The PDK used here is ASAP7 with modified .lib files: the timing, capacitance and power values were changed, while the .lef, .gds and wire RC files are unchanged. All results below are for the modified .lib, and differ from what the original PDK gives.

[config.mk]
export PLATFORM = asap7
export DESIGN_NAME = trap_ctrl_flat
export DESIGN_NICKNAME = d
export VERILOG_FILES = /design/src/rtl/trap_pkg.sv /design/src/rtl/trap_ctrl_if.sv /design/src/rtl/trap_ctrl_irq_prio_enc.sv /design/src/rtl/trap_ctrl.sv /design/src/flat_wrapper.sv
export SDC_FILE = /design/constraint.sdc
export NUM_CORES = 1
export LEC_CHECK = 0
export ABC_AREA = 0
export BUFFER_PORTS_ARGS = -buffer_cell BUFx2_ASAP7_75t_R
export CELL_PAD_IN_SITES_DETAIL_PLACEMENT = 0
export CELL_PAD_IN_SITES_GLOBAL_PLACEMENT = 1
export CORE_MARGIN = 1.5
export CORE_UTILIZATION = 45
export CORNER = TC
export CTS_CLUSTER_DIAMETER = 15
export CTS_CLUSTER_SIZE = 14
export DETAILED_ROUTE_END_ITERATION = 10
export GPL_TIMING_DRIVEN = 0
export PLACE_DENSITY = 0.86
export SYNTH_ARGS = -nofsm -noshare
export SYNTH_HDL_FRONTEND = slang
export SYNTH_HIERARCHICAL = 1
export SYNTH_MINIMUM_KEEP_SIZE = 0
export SYNTH_SLANG_ARGS = --single-unit
export TC_NLDM_LIB_FILES = /design/modified/asap7sc7p5t_AO_RVT_TT_nldm_211120.lib /design/modified/asap7sc7p5t_INVBUF_RVT_TT_nldm_220122.lib /design/modified/asap7sc7p5t_OA_RVT_TT_nldm_211120.lib /design/modified/asap7sc7p5t_SIMPLE_RVT_TT_nldm_211120.lib /design/modified/asap7sc7p5t_SEQ_RVT_TT_nldm_220123.lib
[constraint.sdc]
# times in ps, capacitances in fF
create_clock -name clk -period 570 [get_ports clk]
set_input_delay 28.5 -clock clk [delete_from_list [all_inputs] [get_ports clk]]
set_output_delay 28.5 -clock clk [all_outputs]
set_load 0.5 [all_outputs]
[src/rtl/trap_pkg.sv]
// Shared constants and types for the machine-mode trap controller.
// Holds CSR addresses, cause codes, CSR operation encodings and the sequencer states.
package trap_pkg;

    localparam logic [11:0] CSR_MSTATUS = 12'h300;
    localparam logic [11:0] CSR_MIE     = 12'h304;
    localparam logic [11:0] CSR_MTVEC   = 12'h305;
    localparam logic [11:0] CSR_MEPC    = 12'h341;
    localparam logic [11:0] CSR_MCAUSE  = 12'h342;
    localparam logic [11:0] CSR_MTVAL   = 12'h343;
    localparam logic [11:0] CSR_MIP     = 12'h344;

    localparam int CAUSE_ILLEGAL  = 2;
    localparam int CAUSE_ECALL    = 11;
    localparam int CAUSE_IRQ_BASE = 16;

    localparam int MSTATUS_MIE_BIT  = 3;
    localparam int MSTATUS_MPIE_BIT = 7;

    typedef enum logic [1:0] {
        CSR_OP_NONE  = 2'b00,
        CSR_OP_WRITE = 2'b01,
        CSR_OP_SET   = 2'b10,
        CSR_OP_CLEAR = 2'b11
    } csr_op_e;

    typedef enum logic [1:0] {
        ST_IDLE,
        ST_TRAP,
        ST_REDIR,
        ST_RET
    } trap_state_e;

endpackage

[src/rtl/trap_ctrl_if.sv]
// WB-stage control bundle between the pipeline and the trap sequencer.
// The pipeline drives the master side; trap_ctrl sits on the slave side.
interface trap_ctrl_if #(
    parameter int XLEN    = 32,
    parameter int NUM_IRQ = 4
);
    logic                inst_valid;
    logic [XLEN-1:0]     pc_wb;
    logic [31:0]         inst_wb;
    logic [1:0]          exp_vector;
    logic                mret;
    logic [NUM_IRQ-1:0]  irq;
    logic                csr_rw;
    logic [1:0]          csr_op;
    logic [11:0]         csr_addr;
    logic [XLEN-1:0]     csr_wdata;
    logic [XLEN-1:0]     csr_rdata;
    logic                flush;
    logic                stall;
    logic                redirect;
    logic [XLEN-1:0]     redirect_pc;

    modport master (
        output inst_valid, pc_wb, inst_wb, exp_vector, mret, irq,
               csr_rw, csr_op, csr_addr, csr_wdata,
        input  csr_rdata, flush, stall, redirect, redirect_pc
    );

    modport slave (
        input  inst_valid, pc_wb, inst_wb, exp_vector, mret, irq,
               csr_rw, csr_op, csr_addr, csr_wdata,
        output csr_rdata, flush, stall, redirect, redirect_pc
    );
endinterface

[src/rtl/trap_ctrl_irq_prio_enc.sv]
// Lowest-index-wins priority encoder for the enabled interrupt lines.
module irq_prio_enc #(
    parameter int N     = 4,
    parameter int IDX_W = (N > 1) ? $clog2(N) : 1
) (
    input  logic [N-1:0]     req_i,
    output logic             valid_o,
    output logic [IDX_W-1:0] idx_o
);
    // NOTE: every always_comb output gets a default first so no path can infer a latch.
    always_comb begin
        valid_o = |req_i;
        idx_o   = '0;
        // Scanning downwards lets the lowest set index overwrite any higher one.
        for (int i = N - 1; i >= 0; i--) begin
            if (req_i[i]) idx_o = IDX_W'(i);
        end
    end
endmodule

[src/rtl/trap_ctrl.sv]
// Machine-mode trap sequencer: owns the trap CSRs and drives flush/stall/redirect.
// Optional feature macro TRAP_VECTORED_EN enables vectored mtvec mode for interrupts.
module trap_ctrl
    import trap_pkg::*;
#(
    parameter int              XLEN        = 32,
    parameter int              NUM_IRQ     = 4,
    parameter logic [XLEN-1:0] MTVEC_RESET = '0
) (
    input  logic       clk,
    input  logic       rst_n,
    trap_ctrl_if.slave bus
);
    localparam int IDX_W = (NUM_IRQ > 1) ? $clog2(NUM_IRQ) : 1;
`ifdef TRAP_VECTORED_EN
    localparam logic [XLEN-1:0] MTVEC_WMASK = '1;
`else
    localparam logic [XLEN-1:0] MTVEC_WMASK = ~XLEN'(3);
`endif

    trap_state_e        state_q, state_d;
    logic               mstatus_mie_q, mstatus_mie_d;
    logic               mstatus_mpie_q, mstatus_mpie_d;
    logic [NUM_IRQ-1:0] mie_q, mie_d;
    logic [XLEN-1:0]    mtvec_q, mtvec_d;
    logic [XLEN-1:0]    mepc_q, mepc_d;
    logic [XLEN-1:0]    mcause_q, mcause_d;
    logic [XLEN-1:0]    mtval_q, mtval_d;
    logic [XLEN-1:0]    cap_pc_q, cap_pc_d;
    logic [XLEN-1:0]    cap_cause_q, cap_cause_d;
    logic [XLEN-1:0]    cap_tval_q, cap_tval_d;

    logic               irq_valid;
    logic [IDX_W-1:0]   irq_idx;

    irq_prio_enc #(.N(NUM_IRQ), .IDX_W(IDX_W)) u_prio (
        .req_i   (bus.irq & mie_q),
        .valid_o (irq_valid),
        .idx_o   (irq_idx)
    );

    logic in_idle, ev_illegal, ev_ecall, ev_exc, ev_mret, ev_irq;
    logic take_trap, take_mret, csr_we;

    assign in_idle    = (state_q == ST_IDLE);
    assign ev_illegal = bus.inst_valid & bus.exp_vector[1];
    assign ev_ecall   = bus.inst_valid & bus.exp_vector[0];
    assign ev_exc     = ev_illegal | ev_ecall;
    assign ev_mret    = bus.inst_valid & bus.mret & ~ev_exc;
    assign ev_irq     = bus.inst_valid & ~bus.mret & ~ev_exc & mstatus_mie_q & irq_valid;
    assign take_trap  = in_idle & (ev_exc | ev_irq);
    assign take_mret  = in_idle & ev_mret;
    assign csr_we     = in_idle & bus.inst_valid & bus.csr_rw & ~take_trap & ~take_mret;

    logic [XLEN-1:0] trap_cause;
    always_comb begin
        if (ev_illegal)    trap_cause = XLEN'(CAUSE_ILLEGAL);
        else if (ev_ecall) trap_cause = XLEN'(CAUSE_ECALL);
        else               trap_cause = {1'b1, ((XLEN-1)'(CAUSE_IRQ_BASE) + (XLEN-1)'(irq_idx))};
    end

    logic [XLEN-1:0] csr_old, csr_new;
    always_comb begin
        csr_old = '0;
        case (bus.csr_addr)
            CSR_MSTATUS: begin
                csr_old[MSTATUS_MIE_BIT]  = mstatus_mie_q;
                csr_old[MSTATUS_MPIE_BIT] = mstatus_mpie_q;
            end
            CSR_MIE:    csr_old[CAUSE_IRQ_BASE +: NUM_IRQ] = mie_q;
            CSR_MTVEC:  csr_old = mtvec_q;
            CSR_MEPC:   csr_old = mepc_q;
            CSR_MCAUSE: csr_old = mcause_q;
            CSR_MTVAL:  csr_old = mtval_q;
            CSR_MIP:    csr_old[CAUSE_IRQ_BASE +: NUM_IRQ] = bus.irq;
            default:    ;
        endcase
    end

    always_comb begin
        case (csr_op_e'(bus.csr_op))
            CSR_OP_WRITE: csr_new = bus.csr_wdata;
            CSR_OP_SET:   csr_new = csr_old | bus.csr_wdata;
            CSR_OP_CLEAR: csr_new = csr_old & ~bus.csr_wdata;
            default:      csr_new = csr_old;
        endcase
    end

    logic [XLEN-1:0] trap_target;
    always_comb begin
        trap_target = {mtvec_q[XLEN-1:2], 2'b00};
`ifdef TRAP_VECTORED_EN
        if (mtvec_q[1:0] == 2'b01 && mcause_q[XLEN-1])
            trap_target = trap_target + {mcause_q[XLEN-3:0], 2'b00};
`endif
    end

    logic            flush_c, stall_c, redir_c;
    logic [XLEN-1:0] redir_pc_c;
    always_comb begin
        state_d    = state_q;
        flush_c    = 1'b0;
        stall_c    = 1'b0;
        redir_c    = 1'b0;
        redir_pc_c = '0;
        case (state_q)
            ST_IDLE: begin
                if (take_trap || take_mret) begin
                    state_d = take_trap ? ST_TRAP : ST_RET;
                    flush_c = 1'b1;
                    stall_c = 1'b1;
                end
            end
            ST_TRAP: begin
                stall_c = 1'b1;
                state_d = ST_REDIR;
            end
            ST_REDIR: begin
                redir_c    = 1'b1;
                redir_pc_c = trap_target;
                state_d    = ST_IDLE;
            end
            ST_RET: begin
                redir_c    = 1'b1;
                redir_pc_c = mepc_q;
                state_d    = ST_IDLE;
            end
            default: state_d = ST_IDLE;
        endcase
    end

    // Outputs are forced low while reset is held, even mid-sequence.
    assign bus.flush       = rst_n & flush_c;
    assign bus.stall       = rst_n & stall_c;
    assign bus.redirect    = rst_n & redir_c;
    assign bus.redirect_pc = rst_n ? redir_pc_c : '0;
    assign bus.csr_rdata   = rst_n ? csr_old : '0;

    always_comb begin
        mstatus_mie_d  = mstatus_mie_q;
        mstatus_mpie_d = mstatus_mpie_q;
        mie_d          = mie_q;
        mtvec_d        = mtvec_q;
        mepc_d         = mepc_q;
        mcause_d       = mcause_q;
        mtval_d        = mtval_q;
        cap_pc_d       = cap_pc_q;
        cap_cause_d    = cap_cause_q;
        cap_tval_d     = cap_tval_q;

        // The trapping instruction is captured at the event so the pipeline may move on.
        if (take_trap) begin
            cap_pc_d    = bus.pc_wb;
            cap_cause_d = trap_cause;
            cap_tval_d  = ev_illegal ? XLEN'(bus.inst_wb) : '0;
        end

        if (csr_we) begin
            case (bus.csr_addr)
                CSR_MSTATUS: begin
                    mstatus_mie_d  = csr_new[MSTATUS_MIE_BIT];
                    mstatus_mpie_d = csr_new[MSTATUS_MPIE_BIT];
                end
                CSR_MIE:    mie_d    = csr_new[CAUSE_IRQ_BASE +: NUM_IRQ];
                CSR_MTVEC:  mtvec_d  = csr_new & MTVEC_WMASK;
                CSR_MEPC:   mepc_d   = csr_new & ~XLEN'(1);
                CSR_MCAUSE: mcause_d = csr_new;
                CSR_MTVAL:  mtval_d  = csr_new;
                default:    ;
            endcase
        end

        if (state_q == ST_TRAP) begin
            mepc_d         = cap_pc_q & ~XLEN'(1);
            mcause_d       = cap_cause_q;
            mtval_d        = cap_tval_q;
            mstatus_mpie_d = mstatus_mie_q;
            mstatus_mie_d  = 1'b0;
        end

        if (state_q == ST_RET) begin
            mstatus_mie_d  = mstatus_mpie_q;
            mstatus_mpie_d = 1'b1;
        end
    end

    // NOTE: sequential state uses non-blocking assignments so every register samples pre-edge values.
    always_ff @(posedge clk) begin
        if (!rst_n) begin
            state_q        <= ST_IDLE;
            mstatus_mie_q  <= 1'b0;
            mstatus_mpie_q <= 1'b0;
            mie_q          <= '0;
            mtvec_q        <= MTVEC_RESET & MTVEC_WMASK;
            mepc_q         <= '0;
            mcause_q       <= '0;
            mtval_q        <= '0;
            cap_pc_q       <= '0;
            cap_cause_q    <= '0;
            cap_tval_q     <= '0;
        end else begin
            state_q        <= state_d;
            mstatus_mie_q  <= mstatus_mie_d;
            mstatus_mpie_q <= mstatus_mpie_d;
            mie_q          <= mie_d;
            mtvec_q        <= mtvec_d;
            mepc_q         <= mepc_d;
            mcause_q       <= mcause_d;
            mtval_q        <= mtval_d;
            cap_pc_q       <= cap_pc_d;
            cap_cause_q    <= cap_cause_d;
            cap_tval_q     <= cap_tval_d;
        end
    end

endmodule

[src/flat_wrapper.sv]
// flat-port wrapper written by rule: the top's interface ports become plain ports
module trap_ctrl_flat import trap_pkg::*;
#(
    parameter int              XLEN        = 32,
    parameter int              NUM_IRQ     = 4,
    parameter logic [XLEN-1:0] MTVEC_RESET = '0
)
  (clk, rst_n, bus_inst_valid, bus_pc_wb, bus_inst_wb, bus_exp_vector, bus_mret, bus_irq, bus_csr_rw, bus_csr_op, bus_csr_addr, bus_csr_wdata, bus_csr_rdata, bus_flush, bus_stall, bus_redirect, bus_redirect_pc);
  trap_ctrl_if #(.XLEN(XLEN), .NUM_IRQ(NUM_IRQ)) bus_i ();
  input  logic clk;
  input  logic rst_n;
  input wire logic [$bits(bus_i.inst_valid)-1:0] bus_inst_valid;
  input wire logic [$bits(bus_i.pc_wb)-1:0] bus_pc_wb;
  input wire logic [$bits(bus_i.inst_wb)-1:0] bus_inst_wb;
  input wire logic [$bits(bus_i.exp_vector)-1:0] bus_exp_vector;
  input wire logic [$bits(bus_i.mret)-1:0] bus_mret;
  input wire logic [$bits(bus_i.irq)-1:0] bus_irq;
  input wire logic [$bits(bus_i.csr_rw)-1:0] bus_csr_rw;
  input wire logic [$bits(bus_i.csr_op)-1:0] bus_csr_op;
  input wire logic [$bits(bus_i.csr_addr)-1:0] bus_csr_addr;
  input wire logic [$bits(bus_i.csr_wdata)-1:0] bus_csr_wdata;
  output wire logic [$bits(bus_i.csr_rdata)-1:0] bus_csr_rdata;
  output wire logic [$bits(bus_i.flush)-1:0] bus_flush;
  output wire logic [$bits(bus_i.stall)-1:0] bus_stall;
  output wire logic [$bits(bus_i.redirect)-1:0] bus_redirect;
  output wire logic [$bits(bus_i.redirect_pc)-1:0] bus_redirect_pc;
  assign bus_i.inst_valid = bus_inst_valid;
  assign bus_i.pc_wb = bus_pc_wb;
  assign bus_i.inst_wb = bus_inst_wb;
  assign bus_i.exp_vector = bus_exp_vector;
  assign bus_i.mret = bus_mret;
  assign bus_i.irq = bus_irq;
  assign bus_i.csr_rw = bus_csr_rw;
  assign bus_i.csr_op = bus_csr_op;
  assign bus_i.csr_addr = bus_csr_addr;
  assign bus_i.csr_wdata = bus_csr_wdata;
  assign bus_csr_rdata = bus_i.csr_rdata;
  assign bus_flush = bus_i.flush;
  assign bus_stall = bus_i.stall;
  assign bus_redirect = bus_i.redirect;
  assign bus_redirect_pc = bus_i.redirect_pc;
  trap_ctrl #(.XLEN(XLEN), .NUM_IRQ(NUM_IRQ), .MTVEC_RESET(MTVEC_RESET)) u_core (.clk(clk), .rst_n(rst_n), .bus(bus_i));
endmodule
[asap7_excerpts/config.mk]
# Some lines of asap7/config.mk
# The design's config.mk overrides what is set with ?=.
export DONT_USE_CELLS          = *x1p*_ASAP7* *xp*_ASAP7*
export DONT_USE_CELLS          += SDF* ICG*
export MIN_ROUTING_LAYER       ?= M2
export MIN_CLK_ROUTING_LAYER   ?= M4
export MAX_ROUTING_LAYER       ?= M7
[asap7_excerpts/tech.lef]
# Some lines of asap7/lef/asap7_tech_1x_201209.lef
LAYER M2
  TYPE ROUTING ;
  DIRECTION HORIZONTAL ;
  WIDTH 0.018 ;
  PITCH 0.045 0.036 ;
END M2
LAYER M3
  TYPE ROUTING ;
  DIRECTION VERTICAL ;
  PITCH 0.036 ;
  WIDTH 0.018 ;
END M3
LAYER M4
  TYPE ROUTING ;
  DIRECTION HORIZONTAL ;
  PITCH 0.048 ;
  WIDTH 0.024 ;
END M4
LAYER M5
  TYPE ROUTING ;
  DIRECTION VERTICAL ;
  PITCH 0.048 ;
  WIDTH 0.024 ;
END M5
LAYER M6
  TYPE ROUTING ;
  DIRECTION HORIZONTAL ;
  PITCH 0.064 ;
  WIDTH 0.032 ;
END M6
LAYER M7
  TYPE ROUTING ;
  DIRECTION VERTICAL ;
  PITCH 0.064 ;
  WIDTH 0.032 ;
  TYPE ROUTING ;
  DIRECTION VERTICAL ;
END M7
# Some lines of asap7/lef/asap7sc7p5t_28_R_1x_220121a.lef
SITE asap7sc7p5t
  CLASS CORE ;
  SIZE 0.054 BY 0.270 ;
END asap7sc7p5t
[asap7_excerpts/setRC.tcl]
# Some lines of asap7/setRC.tcl
# kohm/um and fF/um, for estimates until the routed wires are extracted.
set_layer_rc -layer M2 -resistance 4.62311E-02 -capacitance 1.84542E-01
set_layer_rc -layer M3 -resistance 3.63251E-02 -capacitance 1.53955E-01
set_layer_rc -layer M4 -resistance 2.03083E-02 -capacitance 1.89434E-01
set_layer_rc -layer M5 -resistance 1.93005E-02 -capacitance 1.71593E-01
set_layer_rc -layer M6 -resistance 1.18619E-02 -capacitance 1.76146E-01
set_layer_rc -layer M7 -resistance 1.25311E-02 -capacitance 1.47030E-01
set_wire_rc -signal -resistance 3.23151E-02 -capacitance 1.73323E-01
set_wire_rc -clock -resistance 5.13971E-02 -capacitance 1.44549E-01
[asap7_excerpts/modified/cells.lib]
/* Modified .lib (not the original ASAP7 values) */
/* An excerpt, not the whole library; the values are the modified ones that the flow read. It holds,
   for a selection of cell families, the type with the most total area after synthesis (run 1). Some
   cells of the worst setup path after layout (run 1) are included. Delay tables are given for some
   arcs of that path, cut to the rows and columns near its slews and loads. The other tables are
   samples, cut to their first index points. Units and nominal conditions, the same in each file,
   are given once. Everything else is left out. */
/* /design/modified/asap7sc7p5t_AO_RVT_TT_nldm_211120.lib (modified) */
library (asap7sc7p5t_AO_RVT_TT_nldm_211120) {
  delay_model : table_lookup;
  capacitive_load_unit (1,ff);
  leakage_power_unit : "1pW";
  time_unit : "1ps";
  voltage_unit : "1V";
  nom_voltage : 0.7;
  lu_table_template (delay_template_7x7_x1) {
    variable_1 : input_net_transition;
    variable_2 : total_output_net_capacitance;
  }
  cell (AO21x1_ASAP7_75t_R) {
    area : 0.08748;
    leakage_power () {
      value : 84.9331;
    }
    pin (Y) {
      direction : output;
      function : "(A1 * A2) + (B)";
      timing () {
        related_pin : "A1";
        timing_sense : positive_unate;
        timing_type : combinational;
        cell_rise (delay_template_7x7_x1) {
          index_1 ("5, 10, 20");
          index_2 ("0.72, 1.44, 2.88");
          values ( \
            "20.6991, 24.7617, 32.1441", \
            "22.0744, 26.1352, 33.5107", \
            "24.6009, 28.6659, 36.0565" \
          );
        }
      }
    }
    pin (A1) {
      direction : input;
      capacitance : 0.650549;
    }
    pin (A2) {
      direction : input;
      capacitance : 0.666923;
    }
    pin (B) {
      direction : input;
      capacitance : 0.667762;
    }
  }
}
/* /design/modified/asap7sc7p5t_INVBUF_RVT_TT_nldm_220122.lib (modified) */
library (asap7sc7p5t_INVBUF_RVT_TT_nldm_211120) {
  lu_table_template (delay_template_7x7_x1) {
    variable_1 : input_net_transition;
    variable_2 : total_output_net_capacitance;
  }
  cell (BUFx2_ASAP7_75t_R) {
    area : 0.0729;
    leakage_power () {
      value : 80.4913;
    }
    pin (Y) {
      direction : output;
      function : "A";
      timing () {
        related_pin : "A";
        timing_sense : positive_unate;
        timing_type : combinational;
        cell_rise (delay_template_7x7_x1) {
          index_1 ("20, 40");
          index_2 ("2.88, 5.76, 11.52");
          values ( \
            "27.8114, 34.3733, 46.9135", \
            "33.8336, 40.464, 53.0578" \
          );
        }
        cell_fall (delay_template_7x7_x1) {
          index_1 ("5, 10, 20, 40, 80, 160");
          index_2 ("1.44, 2.88, 5.76, 11.52, 23.04, 46.08");
          values ( \
            "20.1312, 23.4543, 29.1907, 39.74, 60.2701, 101.158", \
            "21.9682, 25.3149, 31.052, 41.6018, 62.1696, 103.034", \
            "25.9794, 29.2328, 34.8969, 45.5579, 66.1155, 107.057", \
            "32.9957, 36.4295, 42.1892, 52.7815, 73.2477, 114.087", \
            "42.6742, 46.3737, 52.4299, 63.1365, 83.7801, 124.613", \
            "56.0727, 60.1732, 66.6681, 77.6453, 98.2651, 139.306" \
          );
        }
      }
    }
    pin (A) {
      direction : input;
      capacitance : 0.560993;
    }
  }
  cell (INVx1_ASAP7_75t_R) {
    area : 0.04374;
    leakage_power () {
      value : 58.321;
    }
    pin (Y) {
      direction : output;
      function : "!A";
      timing () {
        related_pin : "A";
        timing_sense : negative_unate;
        timing_type : combinational;
        cell_fall (delay_template_7x7_x1) {
          index_1 ("10, 20, 40");
          index_2 ("1.44, 2.88, 5.76");
          values ( \
            "14.2234, 20.7715, 33.8089", \
            "18.724, 25.7624, 38.7758", \
            "24.9516, 34.4165, 49.0686" \
          );
        }
      }
    }
    pin (A) {
      direction : input;
      capacitance : 0.725316;
    }
  }
}
/* /design/modified/asap7sc7p5t_OA_RVT_TT_nldm_211120.lib (modified) */
library (asap7sc7p5t_OA_RVT_TT_nldm_211120) {
  lu_table_template (delay_template_7x7_x1) {
    variable_1 : input_net_transition;
    variable_2 : total_output_net_capacitance;
  }
  power_lut_template (power_template_7x7_x1) {
    variable_1 : input_transition_time;
    variable_2 : total_output_net_capacitance;
  }
  cell (OA211x2_ASAP7_75t_R) {
    area : 0.11664;
    leakage_power () {
      value : 126.757;
    }
    pin (Y) {
      direction : output;
      function : "(A1 * B * C) + (A2 * B * C)";
      timing () {
        related_pin : "A1";
        timing_sense : positive_unate;
        timing_type : combinational;
        cell_rise (delay_template_7x7_x1) {
          index_1 ("5, 10");
          index_2 ("1.44, 2.88, 5.76");
          values ( \
            "25.2677, 29.289, 36.0028", \
            "26.6211, 30.6473, 37.3532" \
          );
        }
      }
      internal_power () {
        related_pin : "C";
        when : "(!A1 * A2 * B)";
        rise_power (power_template_7x7_x1) {
          index_1 ("5, 10");
          index_2 ("1.44, 2.88, 5.76");
          values ( \
            "0.280975, 0.290204, 0.301996", \
            "0.278032, 0.287469, 0.300071" \
          );
        }
      }
    }
    pin (A1) {
      direction : input;
      capacitance : 0.522258;
    }
    pin (A2) {
      direction : input;
      capacitance : 0.553092;
    }
    pin (B) {
      direction : input;
      capacitance : 0.421379;
    }
    pin (C) {
      direction : input;
      capacitance : 0.432766;
    }
  }
}
/* /design/modified/asap7sc7p5t_SIMPLE_RVT_TT_nldm_211120.lib (modified) */
library (asap7sc7p5t_SIMPLE_RVT_TT_nldm_211120) {
  lu_table_template (delay_template_7x7_x1) {
    variable_1 : input_net_transition;
    variable_2 : total_output_net_capacitance;
  }
  power_lut_template (power_template_7x7_x1) {
    variable_1 : input_transition_time;
    variable_2 : total_output_net_capacitance;
  }
  cell (AND2x2_ASAP7_75t_R) {
    area : 0.08748;
    pin (Y) {
      direction : output;
      function : "(A * B)";
      timing () {
        related_pin : "B";
        timing_sense : positive_unate;
        timing_type : combinational;
        cell_fall (delay_template_7x7_x1) {
          index_1 ("10, 20, 40, 80, 160");
          index_2 ("1.44, 2.88");
          values ( \
            "17.3862, 20", \
            "20.4729, 23.0697", \
            "25.8994, 28.5863", \
            "33.5425, 36.405", \
            "44.2719, 47.4722" \
          );
        }
      }
    }
    pin (A) {
      direction : input;
      capacitance : 0.724989;
    }
    pin (B) {
      direction : input;
      capacitance : 0.789483;
    }
  }
  cell (AND3x1_ASAP7_75t_R) {
    area : 0.08748;
    leakage_power () {
      value : 117.889;
    }
    pin (Y) {
      direction : output;
      function : "(A * B * C)";
    }
    pin (A) {
      direction : input;
      capacitance : 0.884633;
    }
    pin (B) {
      direction : input;
      capacitance : 0.829523;
    }
    pin (C) {
      direction : input;
      capacitance : 0.828435;
    }
  }
  cell (NAND2x1_ASAP7_75t_R) {
    area : 0.08748;
    leakage_power () {
      value : 118.606;
    }
    pin (Y) {
      direction : output;
      function : "(!A) + (!B)";
      timing () {
        related_pin : "A";
        timing_sense : negative_unate;
        timing_type : combinational;
        cell_rise (delay_template_7x7_x1) {
          index_1 ("5, 10");
          index_2 ("0.72, 1.44");
          values ( \
            "13.0751, 16.81", \
            "15.2365, 19.094" \
          );
        }
      }
      internal_power () {
        related_pin : "B";
        rise_power (power_template_7x7_x1) {
          index_1 ("5, 10, 20");
          index_2 ("0.72, 1.44, 2.88");
          values ( \
            "0.170628, 0.177415, 0.182912", \
            "0.163915, 0.169233, 0.175384", \
            "0.157274, 0.161321, 0.16745" \
          );
        }
      }
    }
    pin (A) {
      direction : input;
      capacitance : 1.48527;
    }
    pin (B) {
      direction : input;
      capacitance : 1.4855;
    }
  }
  cell (NOR2x1_ASAP7_75t_R) {
    area : 0.08748;
    leakage_power () {
      value : 87.8072;
    }
    pin (Y) {
      direction : output;
      function : "(!A * !B)";
      timing () {
        related_pin : "A";
        timing_sense : negative_unate;
        timing_type : combinational;
        cell_rise (delay_template_7x7_x1) {
          index_1 ("5, 10, 20");
          index_2 ("0.72, 1.44");
          values ( \
            "11.7751, 15.3347", \
            "13.6828, 17.2705", \
            "16.7116, 20.7038" \
          );
        }
      }
    }
    pin (A) {
      direction : input;
      capacitance : 1.45197;
    }
    pin (B) {
      direction : input;
      capacitance : 1.47491;
    }
  }
  cell (OR3x1_ASAP7_75t_R) {
    area : 0.08748;
    pin (Y) {
      direction : output;
      function : "(A) + (B) + (C)";
      timing () {
        related_pin : "C";
        timing_sense : positive_unate;
        timing_type : combinational;
        cell_fall (delay_template_7x7_x1) {
          index_1 ("20, 40, 80, 160");
          index_2 ("0.72, 1.44, 2.88");
          values ( \
            "25.8649, 28.8461, 33.7643", \
            "28.9258, 31.9364, 36.8887", \
            "33.3087, 36.4472, 41.5715", \
            "39.7961, 43.1515, 48.5588" \
          );
        }
      }
    }
    pin (A) {
      direction : input;
      capacitance : 0.763047;
    }
    pin (B) {
      direction : input;
      capacitance : 0.71345;
    }
    pin (C) {
      direction : input;
      capacitance : 0.713819;
    }
  }
  cell (OR4x1_ASAP7_75t_R) {
    area : 0.10206;
    leakage_power () {
      value : 79.9442;
    }
    pin (Y) {
      direction : output;
      function : "(A) + (B) + (C) + (D)";
    }
    pin (A) {
      direction : input;
      capacitance : 0.769066;
    }
    pin (B) {
      direction : input;
      capacitance : 0.711893;
    }
    pin (C) {
      direction : input;
      capacitance : 0.706632;
    }
    pin (D) {
      direction : input;
      capacitance : 0.731729;
    }
  }
  cell (TIELOx1_ASAP7_75t_R) {
    area : 0.04374;
    leakage_power () {
      value : 1.75493;
    }
    pin (L) {
      direction : output;
      function : "0";
    }
  }
}
/* /design/modified/asap7sc7p5t_SEQ_RVT_TT_nldm_220123.lib (modified) */
library (asap7sc7p5t_SEQ_RVT_TT_nldm_220123) {
  lu_table_template (delay_template_7x7) {
    variable_1 : input_net_transition;
    variable_2 : total_output_net_capacitance;
  }
  power_lut_template (passive_power_template_7x1) {
    variable_1 : input_transition_time;
  }
  cell (DFFHQNx1_ASAP7_75t_R) {
    area : 0.2916;
    leakage_power () {
      value : 158.519;
    }
    pin (QN) {
      direction : output;
      function : "IQN";
      timing () {
        related_pin : "CLK";
        timing_sense : non_unate;
        timing_type : rising_edge;
        cell_rise (delay_template_7x7) {
          index_1 ("20, 40");
          index_2 ("0.72, 1.44");
          values ( \
            "75.7296, 82.8541", \
            "83.6148, 90.7425" \
          );
        }
      }
    }
    pin (CLK) {
      direction : input;
      capacitance : 0.645641;
      internal_power () {
        when : "(!D * !QN)";
        fall_power (passive_power_template_7x1) {
          index_1 ("5, 10");
          values ( \
            "0.832064, 0.827087" \
          );
        }
      }
    }
    pin (D) {
      direction : input;
      capacitance : 0.759998;
    }
    ff (IQN,IQNN) {
      clocked_on : "CLK";
      next_state : "!D";
    }
  }
}
# results with the modified .lib
== Cells and area after synthesis (run 1), for the excerpt's cell types ==
{| class="wikitable"
|+ Instances and area
! library cell !! count !! area of all instances (µm²)
|-
| DFFHQNx1 || 200 || 58.320
|-
| NAND2x1 || 115 || 10.060
|-
| OA211x2 || 86 || 10.031
|-
| AO21x1 || 86 || 7.523
|-
| BUFx2 || 98 || 7.144
|-
| NOR2x1 || 74 || 6.474
|-
| AND3x1 || 71 || 6.211
|-
| OR4x1 || 58 || 5.919
|-
| AND2x2 || 47 || 4.112
|-
| OR3x1 || 45 || 3.937
|-
| INVx1 || 83 || 3.630
|-
| TIELOx1 || 1 || 0.044
|-
| other types (25) || 337 || 43.186
|-
| all cells || 1301 || 166.591
|}

== Worst setup path after layout (run 1), arc by arc ==
Loads are pin plus wire capacitance. Wire resistance can move a delay away from a plain table lookup.

* Path kind: reg-to-output
* Clock arrival at the launching flip-flop: 101.4 ps

{| class="wikitable"
|+ Arcs
! library cell !! pins !! edge in and out !! wire delay to the input (ps) !! slew at the input (ps) !! load (fF) !! arc delay (ps)
|-
| DFFHQNx1 || CLK->QN || rise->rise || 0.0 || 23.9 || 0.58 || 75.8
|-
| BUFx2 || A->Y || rise->rise || 0.0 || 23.5 || 6.86 || 37.4
|-
| INVx1 || A->Y || rise->fall || 0.6 || 38.3 || 3.38 || 36.0
|-
| BUFx2 || A->Y || fall->fall || 0.4 || 43.9 || 11.02 || 50.9
|-
| AND2x2 || B->Y || fall->fall || 1.2 || 50.0 || 2.50 || 29.7
|-
| BUFx2 || A->Y || fall->fall || 0.3 || 12.4 || 8.96 || 36.5
|-
| BUFx2 || A->Y || fall->fall || 2.4 || 41.3 || 13.57 || 54.3
|-
| OR3x1 || C->Y || fall->fall || 3.6 || 60.7 || 0.87 || 31.8
|-
| AND2x2 || B->Y || fall->fall || 0.1 || 11.8 || 1.20 || 17.5
|-
| BUFx2 || A->Y || fall->fall || 0.2 || 9.0 || 0.78 || 20.0
|}

* Arrival: 500.3 ps
* Required time: 541.5 ps
* Slack: 41.2 ps

# results with the modified .lib
==> summary.txt, run 1 <==
CTS
  • Post-CTS resize count: 0
  • Later-pin clock latency in the skew report: ~100 ps
  • Root Driver: BUFx4
  • CTS H-tree lvls: 4
  • CTS tree: done
  • TritonCTS buffer count: 17
  • Clock Path Buffers: 2
  • Worst-path clk slew: about 26 ps
  • CTS sink cnt: 200

Status
  • Outcome: finished clean

Detailed routing
  • DRC violations left: 0
  • WL final: between 5000 and 6000 um
  • M4 WL: slightly below 800 um
  • Initial DRC count: between 400 and 500
  • Vias: 15500
  • Pre-Repair DR Iteration Count: 4
  • ANT nets after route: 0
  • M3 WL post-DR: ~2700 um
  • Routed length on M2: approximately 2000 um
  • Average routed wire per standard cell: 2.96 um
  • Max layer used: M6
  • Vias per cell: approximately 8.1

STA
  • Slew @ Worst Pin: about 120 ps
  • Fin worst setup slack: ~40 ps
  • Setup TNS Final: 0 ps
  • Final hold vios: 0
  • Final setup viols: 0
  • Max frequency: 1.89 GHz
  • Clock Skews: 8.73 ps
  • Max-slew violation count: 0
  • Final worst-path cycle share: 0.928
  • Min cycle time layout: 529 ps
  • RSZ-0062 raised after global routing: no
  • Relative slew slack: 0.625

Die
  • Starting Density: 0.459
  • I/O pin count: 188
  • CORE AREA: about 360 um2
  • Row count: 70
  • Area of the die: slightly below 500 um2
  • Die width: 22.2 um
  • Die Ht: about 22 um

Power and ir drop
  • Comb pwr share: 0.177
  • Int Power: 0.964 mW
  • Tot Pwr: about 1.3 mW
  • Worst VDD drop: between 3000 and 4000 uV
  • Net Sw Power: between 0.3 and 0.4 mW
  • Leak: between 150 and 200 nW
  • Power per Cell Area: roughly 6300 nW/um2
  • Clk pwr share: 0.326
  • Sequential share of power: 0.497
  • Sw Share: 0.272

Worst setup path
  • Critical path type: reg -> out
  • Start point of the critical path: u_core/state_q[0]
  • CP required: 542 ps
  • CP arrival: ~500 ps
  • FF-to-FF Start: u_core/mie_q[2]
  • Critical Path Source Type: register
  • Worst-path maximum fanout: 10
  • Crit path capture type: output pin

Global route
  • Total gr overflow: 0
  • First-pass GRT wire length: 8160 um
  • Vias in the first global route: between 10000 and 15000
  • Total GRT Usage: 0.133
  • Largest net degree at the start of global routing: 19

Cells and area
  • Non-filler cells, final: approximately 1900
  • Most common cell after layout, fill and taps aside: BUFx2
  • Nets@finish: 1880
  • Most frequent cells in the layout: 536 x BUFx2, 200 x DFFHQNx1, 115 x NAND2x1
  • Area grow syn2layout: 26.0%
  • Ratio of cells with drive above 1 in the final layout: 0.468
  • Fin util: 0.578
  • ANT cells: 0

Synthesis
  • Fraction of registers with async set or reset after synthesis: 0
  • Syn avg cell area: roughly 0.13 um2
  • Post-Syn Instances: between 1000 and 1500
  • FF+latch count, synth: 200
  • Post-Syn Area: 167 um2
  • Seq/Total Area, Yosys: 0.350
  • Syn nets: 1422
  • Yosys cell types: 37
  • YS warnings: 34
  • Ys flop type: DFFHQNx1

Place
  • PortBufs: 180
  • Placed instance count: 1621
  • Dpl hpwl: around 4300 um
  • Placement Setup Slack: ~90 ps
  • Gpl congestion: approximately 0.64

Job
  • MaxCap Viol Count: 0

Hold path
  • Hold Path Class: in -> reg
  • Hold Crit Start: bus_csr_wdata[14]
through the flow:
step                area [um2]  hold slack (ps)
floorplan                  167             43.7
global placement           184             61.4
detailed placement         184             61.7
CTS                        209            0.406
global route               210            0.136
finish                     210             5.47
synthesized netlist by cell type, types with 15 or more instances:
master	instances	area [um2]
AND4x1	17	1.74
INVx1	83	3.63
BUFx2	98	7.14
OR2x2	21	1.84
AOI21x1	15	1.75
DFFHQNx1	200	58.3
BUFx3	17	1.49
AOI221x1	34	6.94
NOR2x1	74	6.47
AND3x1	71	6.21
AND2x2	47	4.11
OA211x2	86	10.0
AO22x1	17	2.23
OAI22x1	53	7.73
OR3x1	45	3.94
OA21x2	66	6.74
AO32x1	16	1.87
AOI211x1	15	2.62
OAI21x1	23	2.68
AO21x1	86	7.52
OR4x1	58	5.92
NAND2x1	115	10.1
layout make-up:
type,instances,area [um2]
clock buffer,20,4.68
tie,1,0.0437
tap,140,4.08
inverter,88,3.95
buffer,122,9.58
timing repair buffer,440,32.1
sequential,200,58.3
clock inverter,12,2.61
fill,2031,153
multi-input combinational,889,94.6
final timing paths:
kind / to / slack, ps / cells after the start
max: bus_stall / 41 / 9
min: u_core/mcause_q[14] / 5 / 6
max reg2reg: u_core/mtvec_q[13] / 73 / 11
min reg2reg: u_core/mcause_q[15] / 75 / 1
repair_timing:
action / 4_1_cts / 5_1_grt
hold endpoints to repair: 148 / 16
setup buffers: 0 / 1
hold buffers: 246 / 13
endpoints found under the setup margin: 0 / 1
state kept, by name (all words and copies together) (netlist names):
register	flops
u_core/cap_pc_q	31
u_core/mtvec_q	30
u_core/mtval_q	32
u_core/cap_tval_q	32
u_core/mstatus_mpie_q	1
u_core/mstatus_mie_q	1
u_core/mepc_q	31
u_core/cap_cause_q	4
u_core/mie_q	4
u_core/state_q	2
u_core/mcause_q	32
metal layers:
| metal | GRT usage | vias to the layer above |
|---|---|---|
| M1 | - | 5641 |
| M2 | 0.297 | 8307 |
| M3 | 0.269 | 1358 |
| M4 | 0.0467 | 185 |
| M5 | 0.0324 | 2 |
| M6 | 0 | 0 |
| M7 | 0 | - |
worst max-delay path, cell delays in order (launching register included):
cell,delay [ps]
DFFHQNx1,76
BUFx2,37
INVx1,36
BUFx2,51
AND2x2,30
BUFx2,37
BUFx2,54
OR3x1,32
AND2x2,17
BUFx2,20
logic make-up (layout without fill, tap and decap cells):
family,after synthesis,in the layout,share of synthesized area
flip-flops,200,200,0.350
buffers and inverters,211,682,0.0817
AND/OR/NAND/NOR,464,464,0.254
other,1,1,0.000263
AO/OA/AOI/OAI,425,425,0.314
power by group through the flow:
| stage | clock [mW] | sequential, mW | combinational [mW] |
|---|---|---|---|
| after floorplan | 0 | 0.679 | 0.153 |
| after global placement | 0 | 0.684 | 0.198 |
| after detailed placement | 0 | 0.683 | 0.199 |
| after CTS | 0.431 | 0.658 | 0.230 |
| after global routing | 0.443 | 0.659 | 0.242 |
| final | 0.432 | 0.659 | 0.235 |
No activity file was read; power rests on OpenSTA's default activity.
==> run 2, diff against run 1 <==
--- a/config.mk
+++ b/config.mk
@@ -16,7 +16,7 @@
 export CTS_CLUSTER_SIZE = 14
 export DETAILED_ROUTE_END_ITERATION = 10
 export GPL_TIMING_DRIVEN = 0
-export PLACE_DENSITY = 0.86
+export PLACE_DENSITY_LB_ADDON = 0.08
 export SYNTH_ARGS = -nofsm -noshare
 export SYNTH_HDL_FRONTEND = slang
 export SYNTH_HIERARCHICAL = 1
# results with the modified .lib
==> run 2 against run 1 <==
Critical path depth stayed put. Worst hold slack lost 0.19 ps. Cell count decreased by 0.78%. Worst setup slack better by 6.7 ps. Clock-buffer cell count is 1 higher. Sequential power is essentially flat. Die area stayed put. Register-to-register slack got worse by 8 ps. Sequential share of layout area rose by 0.29 points. Critical endpoint unchanged. Largest power group unchanged. Highest routed layer is now M5.
==> summary.txt, run 2 (same netlist as run 1, synthesis figures left out) <==
Worst setup path
  • FF-to-FF Start: u_core/mie_q[0]
  • Critical Path Max Stage Delay: 75 ps (about the same)
  • CP required: 542 ps (about the same)
  • FF-to-FF path depth: 11 (unchanged)
  • CP arrival: 494 ps (-7 ps)
  • Most frequent CP cell: BUFx2
  • Crit path capture type: output pin
  • End of the critical path: bus_stall
  • FF-to-FF setup slack: 66 ps (-8 ps)
  • Critical path type: reg -> out
  • Critical Path Source Type: register
  • Worst-path maximum fanout: 10 (unchanged)
  • Worst path slowest cell: DFFHQNx1
  • Cells along the critical path: BUFx2 -> INVx1 -> BUFx2 -> AND2x2 -> BUFx2 -> BUFx2 -> OR3x1 -> AND2x2 -> BUFx2
  • Start point of the critical path: u_core/state_q[0]
  • Critical R2R Capture: u_core/mtvec_q[31]

Detailed routing
  • ANT nets after route: 0 (unchanged)
  • Vias per cell: 8.16 (+0.66%)
  • M3 WL post-DR: 2740 um (+1.7%)
  • Vias: 15500 (-0.13%)
  • Pre-Repair DR Iteration Count: 4 (unchanged)
  • DRC violations left: 0 (unchanged)
  • M4 WL: 655 um (-17%)
  • Routed length on M2: 2270 um (+14%)
  • Initial DRC count: 307 (-28%)
  • Average routed wire per standard cell: 3.06 um (+3.4%)
  • WL final: 5810 um (+2.6%)

Die
  • Starting Density: 0.459 (unchanged)
  • Die width: 22.2 um (unchanged)
  • I/O pin count: 188 (unchanged)
  • CORE AREA: 363 um2 (unchanged)
  • Area of the die: 495 um2 (unchanged)
  • Die Ht: 22.2 um (unchanged)
  • Row count: 70 (unchanged)

Global route
  • First-pass GRT wire length: 8310 um (+1.9%)
  • Gr busiest metal: M2
  • Total gr overflow: 0 (unchanged)
  • Total GRT Usage: 0.137 (+0.00392)
  • M2 usage: 0.328 (+0.0311)
  • Largest net degree at the start of global routing: 18 (-1)
  • M4 Resource Use GR: 0.0364 (-0.0102)
  • Global-route track usage on M3: 0.271 (+0.00201)
  • Vias in the first global route: 13400 (-2.8%)

Cells and area
  • Nets@finish: 1865 (-0.80%)
  • ANT cells: 0 (unchanged)
  • Area grow syn2layout: 24.7%
  • Most common cell after layout, fill and taps aside: BUFx2
  • Ratio of cells with drive above 1 in the final layout: 0.463 (-0.00454)
  • Fillcell total: 2104 (+3.6%)
  • Fin util: 0.572 (-0.00602)
  • Most frequent cells in the layout: 521 x BUFx2, 200 x DFFHQNx1, 115 x NAND2x1
  • Biggest regs: u_core/cap_tval_q x32, u_core/mcause_q x32, u_core/mtval_q x32

Power and ir drop
  • Worst VDD drop: 2760 uV (-15%)
  • Net Sw Power: 0.354 mW (-1.8%)
  • Power per Cell Area: 6310 nW/um2 (about the same)
  • Comb pwr share: 0.178 (about the same)
  • Sequential share of power: 0.503 (+0.006)
  • Leak: 149 nW (-0.71%)
  • Sw Share: 0.270 (-0.00190)
  • Int Power: 0.957 mW (-0.81%)
  • Clk pwr share: 0.319 (-0.007)

Hold path
  • Hold Path Class: in -> reg
  • Hold Crit Start: bus_csr_wdata[6]

CTS
  • CTS sink cnt: 200 (unchanged)
  • CTS H-tree lvls: 4 (unchanged)
  • Root Driver: BUFx4
  • TritonCTS buffer count: 17 (unchanged)
  • Clock Path Buffers: 2 (unchanged)
  • Later-pin clock latency in the skew report: 102 ps (about the same)
  • CTS tree: done
  • Worst-path clk slew: 23 ps (-2 ps)
  • Post-CTS resize count: 0 (unchanged)

STA
  • Final hold vios: 0 (unchanged)
  • Final setup viols: 0 (unchanged)
  • Fin worst setup slack: 47.9 ps (+6.69 ps)
  • RSZ-0062 raised after global routing: no
  • Clock Skews: 8.12 ps (-0.618 ps)
  • Max frequency: 1.92 GHz (+1.3%)
  • Slew @ Worst Pin: 121 ps (+0.885 ps)
  • Relative slew slack: 0.622 (-0.00277)
  • Max-slew violation count: 0 (unchanged)
  • Setup TNS Final: 0 ps (unchanged)
  • Min cycle time layout: 522 ps (-6.69 ps)
  • Final worst-path cycle share: 0.916 (-0.0117)

Place
  • PortBufs: 180 (unchanged)
  • Placement Setup Slack: 88.2 ps (-3.22 ps)
  • Dpl hpwl: 4520 um (+4.6%)
  • Gpl congestion: 0.636 (-0.47%)

Job
  • MaxCap Viol Count: 0 (unchanged)

Status
  • Outcome: finished clean
[run 2: cell types whose count changed in the layout (fill, tap and decap cells not counted), sizes merged]
cell and change:
BUF -14, INV +3, CKINVDC -4
[run 2: through the flow]
| step | hold slack, ps | instance area, um2 | instances | power [mW] |
|---|---|---|---|---|
| 2_1_floorplan | 43.7 | 167 | 1301 | 0.833 |
| 3_3_place_gp | 61.6 | 184 | 1621 | 0.884 |
| 3_5_place_dp | 61.8 | 184 | 1621 | 0.884 |
| 4_1_cts | 0.225 | 207 | 1891 | 1.31 |
| 5_1_grt | 0.373 | 208 | 1897 | 1.33 |
| 6_report | 5.28 | 208 | 1897 | 1.31 |
[run 2: area by class of cell]
type	count	area (um2)	area share
multi-input cells	889	94.6	0.455
flip-flops and latches	200	58.3	0.281
repair buffers	425	31.0	0.149
plain buffers	122	9.58	0.0461
clock buffers	21	4.65	0.0224
well taps	140	4.08	0.0196
inverters	88	3.95	0.0190
clock inverters	11	1.55	0.00744
tie cells	1	0.0437	0.000210
[run 2: routing by layer]
metal / vias up / part of all wire
M6: 0 / 0
M7: - / 0
M4: 142 / 0.11
M1: 5611 / -
M2: 8607 / 0.39
M3: 1113 / 0.47
M5: 0 / 0.025
[run 2: worst min path at each step]
| stage | endpoint | cells after the start |
|---|---|---|
| after detailed placement | u_core/cap_pc_q[10] | 2 |
| after floorplan | u_core/cap_pc_q[10] | 1 |
| after global placement | u_core/cap_pc_q[8] | 2 |
| after CTS | u_core/mtvec_q[9] | 4 |
| after global routing | u_core/mtvec_q[5] | 4 |
| final | u_core/mtvec_q[6] | 4 |
[run 2: power by group through the flow]
| stage | clock, mW | combinational (mW) | sequential (mW) |
|---|---|---|---|
| finish | 0.419 | 0.234 | 0.659 |
| global placement | 0 | 0.200 | 0.684 |
| detailed placement | 0 | 0.201 | 0.684 |
| floorplan | 0 | 0.153 | 0.679 |
| global route | 0.429 | 0.241 | 0.659 |
| CTS | 0.417 | 0.231 | 0.658 |
[run 2: repair_timing]
item                       CTS  global route
hold endpoints to repair   144             7
hold buffers               238             6
setup endpoints to repair    0             1
setup buffers                0             1
[run 2: critical path, delay by kind of cell (launching register included)]
kind | cells | cell delay [ps]
buffers and inverters | 6 | 234
DFF | 1 | 75
and+or+nand+nor | 3 | 78
==> run 3, diff against run 2 <==
--- a/config.mk
+++ b/config.mk
@@ -5,12 +5,12 @@
 export SDC_FILE = /design/constraint.sdc
 export NUM_CORES = 1
 export LEC_CHECK = 0
-export ABC_AREA = 0
+export ABC_AREA = 1
 export BUFFER_PORTS_ARGS = -buffer_cell BUFx2_ASAP7_75t_R
 export CELL_PAD_IN_SITES_DETAIL_PLACEMENT = 0
 export CELL_PAD_IN_SITES_GLOBAL_PLACEMENT = 1
 export CORE_MARGIN = 1.5
-export CORE_UTILIZATION = 45
+export CORE_UTILIZATION = 41
 export CORNER = TC
 export CTS_CLUSTER_DIAMETER = 15
 export CTS_CLUSTER_SIZE = 14
==> constraint.sdc (replaced) <==
# times in ps, capacitances in fF
create_clock -name clk -period 430 [get_ports clk]
set_input_delay 21.5 -clock clk [delete_from_list [all_inputs] [get_ports clk]]
set_output_delay 21.5 -clock clk [all_outputs]
set_load 0.5 [all_outputs]
# results with the modified .lib
==> run 3 against run 2 <==
The flow now finishes with violations (negative setup slack). Combinational power up 85%. Synthesized cell count up 15%. Global-route usage is 1.3 points lower. Synthesized area up 6.5%. Total power is 43% higher. Clock-buffer cell count down 2. Register-to-register slack got worse by 78 ps. Sequential share of layout area shrank 2.4 points. Clock skew is 0.25 ps higher. Core utilization down 3.7 points. Worst hold slack better by 0.81 ps.
==> summary.txt, run 3 <==
Detailed routing
  • ANT nets after route: 0 (unchanged)
  • Vias per cell: 7.27 (-11%)
  • Initial DRC count: 289 (-5.9%)
  • Vias: 15700 (+1.7%)
  • Average routed wire per standard cell: 2.76 um (-10%)
  • DRC violations left: 0 (unchanged)
  • Pre-Repair DR Iteration Count: 5 (+1)
  • WL final: 5970 um (+2.7%)

Cells and area
  • Fillcell total: 2365 (+12%)
  • Ratio of cells with drive above 1 in the final layout: 0.539 (+0.0762)
  • Most common cell after layout, fill and taps aside: BUFx2
  • Fin util: 0.535 (-0.0372)
  • Final Instance Area: 228 um2 (+9.5%)
  • ANT cells: 0 (unchanged)
  • Nets@finish: 2121 (+14%)
  • Most frequent cells in the layout: 524 x BUFx2, 200 x DFFHQNx1, 176 x AND2x2
  • Area grow syn2layout: 28.3%
  • Non-filler cells, final: 2165 (+14%)
  • Biggest regs: u_core/cap_tval_q x32, u_core/mcause_q x32, u_core/mtval_q x32

Global route
  • Vias in the first global route: 14000 (+4.7%)
  • First-pass GRT wire length: 8460 um (+1.8%)
  • Largest net degree at the start of global routing: 19 (+1)
  • Total gr overflow: 0 (unchanged)
  • Total GRT Usage: 0.123 (-0.0134)

Place
  • Placed cell area: 195 um2 (+6.3%)
  • Dpl hpwl: 4560 um (+1.0%)
  • Gpl congestion: 0.624 (-1.8%)
  • PortBufs: 185 (+2.8%)
  • Placed instance count: 1832 (+13%)

STA
  • Max frequency: 2.26 GHz
  • Final setup viols: 82 (+82)
  • Max-slew violation count: 0 (unchanged)
  • Clock Skews: 8.37 ps (+0.252 ps)
  • Slew @ Worst Pin: 113 ps (-8.38 ps)
  • Min Hold Slack: 6.09 ps (+0.806 ps)
  • Min cycle time layout: 442 ps
  • RSZ-0062 raised after global routing: yes
  • Relative slew slack: 0.648 (+0.0262)
  • Final worst-path cycle share: 1.03
  • Setup TNS Final: -423 ps (-423 ps)
  • Final hold vios: 0 (unchanged)
  • Fin worst setup slack: -12.5 ps (-60.4 ps)

CTS
  • Clock Path Buffers: 2 (unchanged)
  • CTS H-tree lvls: 4 (unchanged)
  • Worst-path clk slew: 24 ps (about the same)
  • TritonCTS buffer count: 17 (unchanged)
  • CTS sink cnt: 200 (unchanged)
  • Root Driver: BUFx4
  • Later-pin clock latency in the skew report: 102 ps (about the same)
  • CTS tree: done

Die
  • Die Ht: 23.8 um (+7.0%)
  • I/O pin count: 188 (unchanged)
  • Row count: 76 (+8.6%)
  • Area of the die: 566 um2 (+15%)
  • CORE AREA: 426 um2 (+17%)
  • Starting Density: 0.417 (-0.0416)
  • Die width: 23.8 um (+7.0%)

Status
  • Failing checks: negative setup slack
  • Outcome: complete, but fails checks

Synthesis
  • Post-Syn Area: 177 um2 (+6.5%)
  • FF+latch count, synth: 200 (unchanged)
  • Adder-cell share of the synthesized area: 0 (unchanged)
  • Syn avg cell area: 0.119 um2 (-7.3%)
  • Share of Yosys cell area claimed by the top area cell type: 0.329 (-0.0213)
  • Seq/Total Area, Yosys: 0.329 (-0.0213)
  • Ys flop type: DFFHQNx1
  • Compound-Gate Fraction of Synth Area: 0.342 (+0.0278)
  • Commonest cells post-synth: 200 x DFFHQNx1, 177 x AND2x2, 173 x INVx1
  • Yosys cell types: 39 (+5.4%)
  • Area leader, netlist: DFFHQNx1
  • Syn nets: 1616 (+14%)
  • YS warnings: 34 (unchanged)
  • Xor/xnor cell area share of the yosys netlist: 0.000904 (+0.000904)
  • Post-Syn Instances: 1495 (+15%)
  • Largest family of logic cells by synthesized area: compound AO/OA/AOI/OAI gates
  • Most numerous cell in the Yosys netlist: DFFHQNx1
  • Fraction of registers with async set or reset after synthesis: 0 (unchanged)
  • Area fraction in and, or, nand and nor cells after synthesis: 0.232 (-0.0220)
  • Synth top area cells: DFFHQNx1 33%, OA21x2 9.0%, AND2x2 8.7%

Worst setup path
  • FF-to-FF Start: u_core/mie_q[2]
  • Critical Path Source Type: register
  • CP arrival: 525 ps (+31 ps)
  • Crit path capture type: register
  • Worst-path maximum fanout: 6 (-4)
  • Critical path type: reg -> reg
  • CP required: 512 ps (-29 ps)
  • Start point of the critical path: u_core/mie_q[2]
  • FF-to-FF setup slack: -12 ps (-78 ps)

Hold path
  • Hold Crit Start: bus_csr_wdata[21]
  • Hold Path Class: in -> reg

Job
  • MaxCap Viol Count: 0 (unchanged)

Power and ir drop
  • Leak: 182 nW (+22%)
  • Worst VDD drop: 2730 uV (-1.2%)
  • Power per Cell Area: 8220 nW/um2 (+30%)
==> run 3: worst max-delay path, cell delays in order, from the launching register on <==
cell,delay [ps]
DFFHQNx1,85
INVx2,20
AND2x2,22
OR4x2,39
AND4x1,19
OR2x2,25
OR4x1,31
BUFx6f,25
BUFx6f,20
OAI21x1,21
INVx4,25
BUFx3,30
BUFx12f,21
OAI21x1,13
AND2x2,20
==> run 3: layer usage <==
metal | GRT usage | vias up | routed length [um]
M4 | 0.0350 | 144 | 618
M1 | - | 6055 | -
M7 | 0 | - | 0
M5 | 0.0287 | 2 | 181
M6 | 0 | 0 | 0
M2 | 0.306 | 8545 | 2490
M3 | 0.233 | 990 | 2680
==> run 3: stage by stage <==
stage / power [mW] / worst slack, ps
2_1_floorplan: 1.24 / -8.44
3_5_place_dp: 1.31 / -55.0
5_1_grt: 1.91 / -23.5
3_3_place_gp: 1.31 / -54.6
6_report: 1.87 / -12.5
4_1_cts: 1.86 / -21.8
==> run 3: cell families (layout without fill, tap and decap cells) <==
kind of cell	Yosys count	in the layout
XOR/XNOR	1	1
AND/OR/NAND/NOR	455	455
other	1	1
buffers and inverters	294	812
flip-flops	200	200
AO/OA/AOI/OAI	544	544
==> run 3: final cells by class <==
class / instances / area (um2) / share of cell area
Buffer: 113 / 10.3 / 0.0454
Clock buffer: 19 / 3.78 / 0.0166
Clock inverter: 13 / 2.73 / 0.0120
Inverter: 180 / 8.21 / 0.0361
Multi-Input combinational cell: 1000 / 102 / 0.449
Sequential cell: 200 / 58.3 / 0.256
Tap cell: 152 / 4.43 / 0.0195
Tie cell: 1 / 0.0437 / 0.000192
Timing Repair Buffer: 487 / 37.5 / 0.165
==> run 3: worst paths after layout <==
check | to | cells after the start
worst max register to register | u_core/mcause_q[15] | 14
worst min-delay path | u_core/mtvec_q[21] | 6
worst min register to register | u_core/mtval_q[0] | 2
worst max-delay path | u_core/mcause_q[15] | 14
==> run 3: power breakdown <==
group	internal [mW]	total (mW)	switching [mW]
logic	0.220	0.433	0.213
clock network	0.233	0.521	0.288
registers	0.881	0.915	0.0342
total	1.33	1.87	0.535
==> run 3: repair_timing <==
action,CTS,global route
endpoints found under the setup margin,150,138
cloned,5,6
resized for setup,50,28
setup buffers,25,13
hold endpoints to repair,147,8
pin swaps,12,19
hold buffers,249,4
